**src/rtl/cmp_pkg.sv**
```systemverilog
// Shared types and constants for the serial slice comparator.
package cmp_pkg;

    typedef enum logic [1:0] {IDLE, RUN, DONE} cmp_state_t;

    localparam int unsigned SLICE_W = 2;

endpackage

```
**src/rtl/slice_cmp_cell.sv**
```systemverilog
// One 2-bit stage of the eq/gt comparison cascade, MSB-first.
module slice_cmp_cell
    import cmp_pkg::*;
(
    input  logic [SLICE_W-1:0] a_s,
    input  logic [SLICE_W-1:0] b_s,
    input  logic               eq_in,
    input  logic               gt_in,
    output logic               eq_out,
    output logic               gt_out
);

    // A lower slice can only decide the result while all higher slices were equal.
    assign gt_out = gt_in | (eq_in & (a_s > b_s));
    assign eq_out = eq_in & (a_s == b_s);

endmodule

```
**src/rtl/serial_slice_cmp.sv**
```systemverilog
// Sequential unsigned comparator: walks operands MSB-first one 2-bit slice per clock,
// exits early on the first differing slice, and reports registered EQ/GT with a done pulse.
module serial_slice_cmp
    import cmp_pkg::*;
#(
    parameter int unsigned WIDTH = 8
) (
    input  logic             clk,
    input  logic             rst,
    input  logic             start,
    input  logic [WIDTH-1:0] a,
    input  logic [WIDTH-1:0] b,
    output logic             busy,
    output logic             done,
    output logic             EQ,
    output logic             GT
);

    localparam int unsigned S       = WIDTH / SLICE_W;
    localparam int unsigned IDX_W   = (S > 1) ? $clog2(S) : 1;
    localparam logic [IDX_W-1:0] IDX_TOP = IDX_W'(S - 1);

    cmp_state_t         state_q;
    logic [IDX_W-1:0]   idx_q;
    logic [WIDTH-1:0]   a_q;
    logic [WIDTH-1:0]   b_q;
    logic               eq_acc_q;
    logic               gt_acc_q;
    logic               done_q;
    logic               eq_q;
    logic               gt_q;

    logic [SLICE_W-1:0] a_slice;
    logic [SLICE_W-1:0] b_slice;
    logic               eq_acc_d;
    logic               gt_acc_d;

    assign a_slice = a_q[SLICE_W*idx_q +: SLICE_W];
    assign b_slice = b_q[SLICE_W*idx_q +: SLICE_W];

    slice_cmp_cell u_cell (
        .a_s    (a_slice),
        .b_s    (b_slice),
        .eq_in  (eq_acc_q),
        .gt_in  (gt_acc_q),
        .eq_out (eq_acc_d),
        .gt_out (gt_acc_d)
    );

    always_ff @(posedge clk) begin
        if (rst) begin
            state_q  <= IDLE;
            idx_q    <= IDX_TOP;
            a_q      <= '0;
            b_q      <= '0;
            eq_acc_q <= 1'b1;
            gt_acc_q <= 1'b0;
            done_q   <= 1'b0;
            eq_q     <= 1'b0;
            gt_q     <= 1'b0;
        end else begin
            done_q <= 1'b0;
            unique case (state_q)
                IDLE: begin
                    if (start) begin
                        a_q      <= a;
                        b_q      <= b;
                        eq_acc_q <= 1'b1;
                        gt_acc_q <= 1'b0;
                        idx_q    <= IDX_TOP;
                        state_q  <= RUN;
                    end
                end
                RUN: begin
                    eq_acc_q <= eq_acc_d;
                    gt_acc_q <= gt_acc_d;
                    // Exit is decided before the decrement so idx never wraps.
                    if (!eq_acc_d || (idx_q == '0)) begin
                        state_q <= DONE;
                    end else begin
                        idx_q <= idx_q - 1'b1;
                    end
                end
                DONE: begin
                    done_q  <= 1'b1;
                    eq_q    <= eq_acc_q;
                    gt_q    <= gt_acc_q;
                    state_q <= IDLE;
                end
                default: state_q <= IDLE;
            endcase
        end
    end

    assign busy = (state_q != IDLE);
    assign done = done_q;
    assign EQ   = eq_q;
    assign GT   = gt_q;

endmodule

```
**config.mk**
```make
export PLATFORM = ihp-sg13g2
export DESIGN_NAME = serial_slice_cmp
export DESIGN_NICKNAME = d
export VERILOG_FILES = /design/src/rtl/cmp_pkg.sv /design/src/rtl/slice_cmp_cell.sv /design/src/rtl/serial_slice_cmp.sv
export SDC_FILE = /design/constraint.sdc
export NUM_CORES = 1
export LEC_CHECK = 0
export BUFFER_PORTS_ARGS = -buffer_cell sg13g2_buf_2
export CELL_PAD_IN_SITES_DETAIL_PLACEMENT = 1
export CELL_PAD_IN_SITES_GLOBAL_PLACEMENT = 2
export CORE_MARGIN = 24
export CORE_UTILIZATION = 34
export CTS_CLUSTER_DIAMETER = 30
export CTS_CLUSTER_SIZE = 5
export DETAILED_ROUTE_END_ITERATION = 10
export HOLD_SLACK_MARGIN = 0.1
export PLACE_DENSITY = 0.81
export SLEW_MARGIN = 40
export SYNTH_ARGS = -nofsm -noshare
export SYNTH_HDL_FRONTEND = slang
export SYNTH_SLANG_ARGS = --single-unit
```
**constraint.sdc**
```tcl
create_clock -name clk -period 1.25 [get_ports clk]
set_clock_uncertainty 0.2 [all_clocks]
set_input_delay 0.25 -clock clk [delete_from_list [all_inputs] [get_ports clk]]
set_output_delay 0.25 -clock clk [all_outputs]
set_load 0.02 [all_outputs]
```
==> results of run 1 <==
[registers in the layout, indices dropped and copies added (netlist names)]
register	count
EQ	1
b_q	8
a_q	8
GT	1
gt_acc_q	1
eq_acc_q	1
done	1
idx_q	2
state_q	2
[final timing paths]
| path | to | startpoint |
|---|---|---|
| setup / recovery | state_q[1] | idx_q[0] |
| hold reg to reg | GT | gt_acc_q |
| hold / removal | GT | gt_acc_q |
| setup reg to reg | state_q[1] | idx_q[0] |
[synthesized netlist by cell type (all sizes together)]
master / count / share of area (%)
dfrbpq: 25 / 51
nor4: 1 / 0.46
nor3: 5 / 2.2
or4: 1 / 0.61
a221oi: 1 / 0.61
inv: 3 / 0.76
buf: 7 / 5.2
or2: 3 / 1.1
a22oi: 2 / 0.91
a21oi: 19 / 7.2
tiehi: 1 / 0.30
nand3b: 2 / 1.1
o21ai: 1 / 0.38
nand2: 34 / 10
xor2: 5 / 3.0
nor2: 6 / 2.0
mux4: 4 / 6.4
a21o: 1 / 0.53
nor2b: 9 / 3.4
nand2b: 5 / 1.9
[metrics by stage]
| step | setup TNS (ns) | utilization [%] | worst slack, ns |
|---|---|---|---|
| global route | -0.111 | 47.5 | -0.0469 |
| global placement | 0 | 41.2 | 0.0332 |
| floorplan | 0 | - | 0.00164 |
| detailed placement | 0 | 41.2 | 0.00207 |
| CTS | 0 | 47.2 | 0.00379 |
| finish | 0 | 47.5 | 0.0356 |
[cells by family (layout without fill, tap and decap cells)]
group                     after synthesis  count (layout)  synth area share [%]
and+or+nand+nor                        66              66                  23.2
AOI/OAI and AO/OA                      24              24                  9.68
other                                   1              25                 0.305
xor gates and xnor gates                5               5                  3.05
muxes                                   4               4                  6.40
DFF                                    25              25                  51.4
buffers and inverters                  10              65                  5.95
[what timing repair did]
| item | in CTS | in global routing |
|---|---|---|
| pin swaps | 2 | 3 |
| hold endpoints to repair | 19 | 0 |
| hold buffers | 18 | 0 |
| gates resized for setup | 0 | 5 |
| setup buffers | 2 | 0 |
| endpoints found under the setup margin | 1 | 12 |
[final cells by class]
class / count / area, sq um
tie: 25 / 181
fill: 463 / 3480
inverter: 3 / 18.1
sequential: 25 / 1230
multi-input combinational: 99 / 1020
clock inverter: 3 / 16.3
timing repair buffer: 54 / 610
clock buffer: 5 / 72.6
[power by group through the flow]
stage / combinational, mW / sequential (mW) / clock, mW
5_1_grt: 0.378 / 1.21 / 0.379
3_5_place_dp: 0.291 / 1.22 / 0
4_1_cts: 0.332 / 1.20 / 0.350
2_1_floorplan: 0.234 / 1.21 / 0
6_report: 0.340 / 1.20 / 0.333
3_3_place_gp: 0.283 / 1.22 / 0
[metal layers]
metal | up-vias | share of wire, %
Metal1 | 607 | -
Metal2 | 467 | 59
Metal3 | 10 | 39
Metal4 | 0 | 1.6
Metal5 | - | 0
[critical path, stage by stage (launching register included)]
cell	delay [ns]
dfrbpq_2	0.22
mux4_1	0.25
xor2_1	0.14
buf_1	0.10
nor4_2	0.13
nor2b_1	0.05
==> flow_summary.yaml, run 1 <==
run_status:
  status: "finished, final reports clean"
timing:
  finalCriticalPeriod_ns: 1.21
  holdWs_ns: 0.101
  fmaxAchievable_ghz: 0.823
  fin_crit_sh_pct: 97.1
  rsz0062_at_grt: "true"
  setup_violations: 0
  drv_fanout: 0
  worst_slew_pin_slew_ns: 0.170
  relSlewSlack_pct: 93.2
  hold_viol: 0
  final_max_slew_viol_count: 0
drt:
  dr_wl_metal3_um: 1780
  wl_per_cell_um: 21.2
  wl_metal4_um: 73
  ant_nets: 0
  vias_per_cell: 5.07
  wl_metal2_um: 2690
  wirelength_um: 4530
  vias: 1084
  firstDrtPassIters: 4
  drcViolationCount: 0
  first_iter_violations: 46
floorplan:
  row_count: 21
  initial_core_util_pct: 35.9
  die_h_um: 132
  io_pins: 23
  coreArea_sq_um: 6630
  die_x_um: 132
  die_area_sq_um: 17300
  taps: 0
global_route:
  grt-busiest-layer: "Metal2"
  grt-ovfl-total: 0
  use_metal3_pct: 5.21
  grt_max_degree: 9
  grt_pass1_vias: 1205
  metal4_usage_pct: 0
  grt_pass1_wl_um: 7350
  track_usage_pct: 3.75
  antenna_found_initial: 0
  metal2_usage_pct: 10.4
layout:
  mostFrequentLayoutCell: "nand2_1"
  layout_common_cells: "nand2_1, buf_2, tiehi, dfrbpq_1, a21oi_1"
  fin_nets: 232
  syn_to_final_growth_pct: 32.2
  stdcell_count: 214
  diodes: 0
  design_area_sq_um: 3150
  layout-drive-gt1-share_pct: 19.2
min_path:
  min_path_type: "reg -> reg"
  worstHoldPathCells: 2
clock_tree:
  cts_root_buf: "buf_4"
  cts_buffers: 5
  cts_num_sinks: 25
  ctsLongestPathBuffers: 2
  clkTransAtPathRegs_ns: 0.05
  worstSkewPairLatency_ns: 0.19
  cts_tree: "done"
  h-tree-depth: 2
placement:
  port-buffer-count: 22
  dp.cells: 186
  placed_area_sq_um: 2730
  dp.final_hpwl_um: 3450
  place.gp.congestion: 0.463
logic_synthesis:
  synth_area_per_cell_sq_um: 17.6
  syn-instance-count: 135
  ys_seq_area_share_pct: 51.4
  synth_area_sq_um: 2380
  ys_ff_latch: 25
  synth_cell_types: 26
  ys_warn_count: 1
critical_path:
  crit_arrival_ns: 1.10
  crit_path_start_kind: "flop"
  worstPathRequired_ns: 1.13
  ff2ff_setup_slack_ns: 0.04
  r2r_cells: 5
  critPathKind: "reg -> reg"
  cp_max_fo: 4
  endpoint_kind: "flop"
power:
  power.share.combinational_pct: 18.1
  power.density_nw_per_um2: 595
  p_sw_share_pct: 19.7
  leakage_nw: 214
  total_power_mw: 1.87
  p_clk_share_pct: 17.8
  ir_worst_vdd_uv: 4710
  pwr-share-seq_pct: 64.1
  switchingPower_mw: 0.370
  internal_power_mw: 1.50
run:
  maxCapViolCount: 0
(Power assumes the default switching activity.)
==> run 2: changes to the inputs <==
Settings changed: MAX_ROUTING_LAYER set to Metal4, RECOVER_POWER set to 25.
==> flow_summary.yaml, run 2 (synthesis gave the netlist of run 1 again) <==
clock_tree:
  cts_buffers: 5
  clkTransAtPathRegs_ns: 0.05
  ctsLongestPathBuffers: 2
  worstSkewPairLatency_ns: 0.19
  cts_num_sinks: 25
  cts_tree: "done"
  cts_root_buf: "buf_4"
  h-tree-depth: 2
placement:
  place.gp.congestion: 0.567
  dp.cells: 186
  placed_area_sq_um: 2730
  port-buffer-count: 22
  dp.final_hpwl_um: 3450
layout:
  stdcell_count: 214
  seqCellArea_sq_um: 1230
  fin_nets: 232
  num-fill-cells: 464
  syn_to_final_growth_pct: 31.9
  top_regs: "a_q x8, b_q x8"
  mostFrequentLayoutCell: "nand2_1"
  layout-drive-gt1-share_pct: 16.8
  multi_input_area_sq_um: 1020
  layout_common_cells: "nand2_1, tiehi, buf_2, dfrbpq_1, a21oi_1"
  design_area_sq_um: 3140
  diodes: 0
  post-route-util_pct: 47.3
power:
  p_sw_share_pct: 19.8
  power.density_nw_per_um2: 597
  leakage_nw: 214
  total_power_mw: 1.87
  pwr-share-seq_pct: 64.1
  p_clk_share_pct: 17.8
  ir_worst_vdd_uv: 4700
  internal_power_mw: 1.50
  power.share.combinational_pct: 18.1
  switchingPower_mw: 0.371
critical_path:
  cp.depth: 5
  endpoint_kind: "flop"
  cp_common_cell: "buf_1"
  cp_max_fo: 8
  ff2ff_setup_slack_ns: 0.04
  worstPathRequired_ns: 1.11
  r2r-start: "idx_q[0]"
  crit_path_start_kind: "input port"
  r2r_cells: 5
  path_cells: "dlygate4sd3_1, buf_1, buf_1, buf_2, a21oi_1"
  endpoint: "b_q[4]"
  cpPeakStageDelay_ns: 0.36
  path_buf_inv: 4
  crit_arrival_ns: 1.09
  startpoint: "rst"
  critPathKind: "in -> reg"
  critPathSlowestCell: "dlygate4sd3_1"
  rr_endpoint: "state_q[1]"
  path_delay_family: "buffers and inverters"
global_route:
  grt_pass1_vias: 1216
  grt_pass1_wl_um: 7350
  track_usage_pct: 5.21
  grt-ovfl-total: 0
  grt_max_degree: 9
  antenna_found_initial: 0
timing:
  hold_viol: 0
  final_max_slew_viol_count: 0
  rsz0062_at_grt: "true"
  holdWs_ns: 0.103
  finalCriticalPeriod_ns: 1.23
  worst_slew_pin_slew_ns: 0.171
  relSlewSlack_pct: 93.2
  drv_fanout: 0
  fin_crit_sh_pct: 98.4
  fmaxAchievable_ghz: 0.813
  setup_violations: 0
drt:
  wirelength_um: 4550
  drcViolationCount: 0
  ant_nets: 0
  first_iter_violations: 49
  firstDrtPassIters: 4
  wl_per_cell_um: 21.3
  vias: 1080
  vias_per_cell: 5.05
floorplan:
  initial_core_util_pct: 35.9
  coreArea_sq_um: 6630
  io_pins: 23
  die_x_um: 132
  row_count: 21
  taps: 0
  die_area_sq_um: 17300
  die_h_um: 132
run:
  maxCapViolCount: 0
run_status:
  status: "finished, final reports clean"
min_path:
  min_path_type: "reg -> reg"
==> run 2: cell types whose count changed in the layout (fill, tap and decap cells not counted) <==
cell	delta
buf_2	-5
buf_1	+5
==> run 2: layout make-up <==
| type | count | share of cell area, % |
|---|---|---|
| sequential | 25 | 39.1 |
| tie | 25 | 5.78 |
| inverter | 3 | 0.578 |
| clock inverter | 3 | 0.520 |
| multi-input combinational | 99 | 32.6 |
| clock buffer | 5 | 2.31 |
| timing repair buffer | 54 | 19.1 |
==> run 2: tightest hold or removal path: cells and delay by family (launching register included) <==
| family | cells | cell delay, ns |
|---|---|---|
| simple gates | 1 | 0.04 |
| compound gates | 1 | 0.05 |
| flops | 1 | 0.18 |
==> run 2: metal layers <==
metal,global-route usage (%),up-vias,wire (um)
Metal5,-,-,0
Metal4,0,0,21
Metal3,5.21,6,1800
Metal2,10.4,467,2730
Metal1,-,607,-
==> run 2: power groups by stage <==
stage          Combinational (mW)  Clock, mW  Sequential (mW)
6_report                    0.339      0.333             1.20
2_1_floorplan               0.234          0             1.21
3_5_place_dp                0.291          0             1.22
3_3_place_gp                0.283          0             1.22
4_1_cts                     0.332      0.350             1.20
5_1_grt                     0.376      0.379             1.21
==> run 2: stage by stage <==
stage | worst slack, ns | setup TNS, ns
5_1_grt | -0.0469 | -0.363
2_1_floorplan | 0.00164 | 0
4_1_cts | 0.00379 | 0
3_5_place_dp | 0.00207 | 0
6_report | 0.0206 | 0
3_3_place_gp | 0.0332 | 0
==> run 2: worst min path at each step <==
| stage | startpoint | cells past startpoint | endpoint |
|---|---|---|---|
| floorplan | gt_acc_q | 2 | GT |
| finish | a_q[3] | 2 | a_q[3] |
| global route | a_q[1] | 2 | a_q[1] |
| global placement | gt_acc_q | 2 | GT |
| detailed placement | gt_acc_q | 2 | gt_acc_q |
| CTS | a_q[3] | 2 | a_q[3] |
==> run 2: repair_timing <==
item                                   CTS  global route
setup endpoints to repair                1            12
endpoints found under the hold margin   19             0
setup buffers                            2             0
gates cloned                             0             0
hold buffers                            18             0
gates resized for setup                  0             5
pin swaps                                2             3
==> run 3: changes to the inputs <==
Settings changed: ABC_AREA set to 1, CORE_UTILIZATION 34 to 32, PLACE_DENSITY 0.81 to 0.8, SETUP_SLACK_MARGIN set to 0.1, SYNTH_HIERARCHICAL set to 1.
==> flow_summary.yaml, run 3 <==
run_status:
  status: "complete, but fails checks"
  violations: "negative setup slack"
drt:
  wirelength_um: 5170
  wl_per_cell_um: 19.9
  wl_metal4_um: 106
  vias: 1246
  drcViolationCount: 0
  wl_metal2_um: 3180
  highest_layer: "Metal4"
  first_iter_violations: 52
  vias_per_cell: 4.79
  dr_wl_metal3_um: 1880
  firstDrtPassIters: 4
  ant_nets: 0
critical_path:
  path_delay_family: "simple AND/OR/NAND/NOR gates"
  path_buf_inv: 3
  critPathKind: "reg -> reg"
  path_cells: "buf_8, a21oi_1, a22oi_1, inv_2, nand2_2, nand2_2, nand2b_1, nor2_2, nor2b_2, nand2_2, nand2_2, inv_2, o21ai_1"
  crit_arrival_ns: 1.36
  crit_path_start_kind: "flop"
  endpoint_kind: "flop"
  cpPeakStageDelay_ns: 0.23
  cp_max_fo: 6
  critPathSlowestCell: "dfrbpq_2"
  cp_common_cell: "nand2_2"
  worstPathRequired_ns: 1.12
timing:
  finalCriticalPeriod_ns: 1.49
  rsz0062_at_grt: "true"
  drv_fanout: 0
  final_max_slew_viol_count: 0
  hold_viol: 0
  final.setup.worst_slack_ns: -0.237
  worst_slew_pin_slew_ns: 0.190
  fin_crit_sh_pct: 119
  setup_violations: 6
  fmaxAchievable_ghz: 0.673
  relSlewSlack_pct: 92.4
floorplan:
  die_h_um: 132
  die_x_um: 132
  initial_core_util_pct: 34.2
  coreArea_sq_um: 6670
  die_area_sq_um: 17500
  io_pins: 23
  row_count: 21
  taps: 0
global_route:
  grt-ovfl-total: 0
  track_usage_pct: 5.90
  grt_max_degree: 9
  grt_pass1_wl_um: 8350
  antenna_found_initial: 0
  grt_pass1_vias: 1352
logic_synthesis:
  synth_cell_types: 21
  ys_warn_count: 4
  ys_top_cells_by_count: "a21oi_1, inv_1, dfrbpq_1"
  synth.area.top_cells: "dfrbpq_1, a21oi_1, o21ai_1, inv_1, nand2_1"
  synth_area_per_cell_sq_um: 14.9
  ys_ff_latch: 25
  synthFlopType: "dfrbpq_1"
  synth-compound-area-share_pct: 22.2
  synth_top_cell_by_area: "dfrbpq_1"
  ys_seq_area_share_pct: 53.7
  synth_simple_gate_area_share_pct: 12.8
  synth-xor-area-share_pct: 0
  synth_comb_area_leader: "compound AO/OA/AOI/OAI gates"
  synth_area_sq_um: 2280
  syn-instance-count: 153
  synth_top_area_share_pct: 53.7
  synthMuxAreaShare_pct: 0
clock_tree:
  h-tree-depth: 2
  cts_tree: "done"
  cts_num_sinks: 25
  cts_root_buf: "buf_4"
  clkTransAtPathRegs_ns: 0.05
  worstSkewPairLatency_ns: 0.20
  ctsLongestPathBuffers: 2
  cts_buffers: 5
power:
  ir_worst_vdd_uv: 4310
  total_power_mw: 2.02
  power.density_nw_per_um2: 595
  leakage_nw: 197
layout:
  layout-drive-gt1-share_pct: 21.9
  top_regs: "a_q x8, b_q x8"
  diodes: 0
  syn_to_final_growth_pct: 49.0
  post-route-util_pct: 50.9
  layout_common_cells: "buf_1, inv_1, tiehi, o21ai_1, a21oi_1"
  mostFrequentLayoutCell: "buf_1"
  fin_nets: 278
placement:
  port-buffer-count: 22
  place.gp.congestion: 0.592
  dp.final_hpwl_um: 3830
min_path:
  min_path_type: "reg -> reg"
run:
  maxCapViolCount: 0
## run 3: changes by cell type in the layout (fill, tap and decap cells not counted), sizes merged, moves of 3 or more
| cell | change |
|---|---|
| a21oi | +9 |
| buf | +28 |
| inv | +29 |
| mux4 | -4 |
| nand2 | -15 |
| nand2b | -4 |
| nand3 | +3 |
| nor2b | -8 |
| nor3 | -4 |
| o21ai | +22 |
| or2 | -3 |
| xor2 | -5 |
## run 3: metrics by stage
| step | TNS [ns] | area (sq um) | instances | setup WS, ns | hold slack, ns |
|---|---|---|---|---|---|
| 3_5_place_dp | -1.07 | 2910 | 226 | -0.227 | 0.103 |
| 3_3_place_gp | -0.847 | 2910 | 226 | -0.191 | 0.0944 |
| 5_1_grt | -1.83 | 3400 | 260 | -0.334 | 0.112 |
| 6_report | -1.18 | 3400 | 260 | -0.237 | 0.0891 |
| 4_1_cts | -1.10 | 3320 | 253 | -0.223 | 0.115 |
| 2_1_floorplan | -0.328 | 2490 | 177 | -0.110 | 0.0660 |
## run 3: final timing paths
path	start	endpoint	slack [ns]	depth (start not counted)
worst max-delay path	idx_q[0]	idx_q[0]	-0.24	13
worst min-delay path	state_q[0]	done	0.09	1
worst max register to register	idx_q[0]	idx_q[0]	-0.24	13
worst min register to register	state_q[0]	done	0.09	1
## run 3: timing repair
action / 4_1_cts / 5_1_grt
endpoints found under the hold margin: 20 / 0
setup endpoints to repair: 6 / 20
hold buffers: 17 / 0
resized for setup: 3 / 5
pin swaps: 4 / 1
setup buffers: 2 / 7
## run 3: logic make-up after synthesis
| family | count (synthesis) |
|---|---|
| AND/OR/NAND/NOR | 34 |
| flip-flops | 25 |
| AO/OA/AOI/OAI | 55 |
| other | 1 |
| buffers and inverters | 38 |
## run 3: where the power goes
part | switching, mW | internal [mW] | total, mW
clock | 0.186 | 0.155 | 0.342
sequential | 0.0379 | 1.18 | 1.22
combinational | 0.233 | 0.231 | 0.464
## run 3: layer usage
layer   track usage (%)  up-vias
Metal1                -      705
Metal2             11.5      518
Metal3             6.16       23
Metal4                0        0
Metal5                -        -
## run 3: layout make-up
cell class | instances | area [sq um]
Inverter | 32 | 191
Clock buffer | 5 | 72.6
Sequential cell | 25 | 1230
Fill cell | 495 | 3270
Clock inverter | 3 | 16.3
Timing Repair Buffer | 81 | 869
Tie cell | 25 | 181
Multi-Input combinational cell | 89 | 836
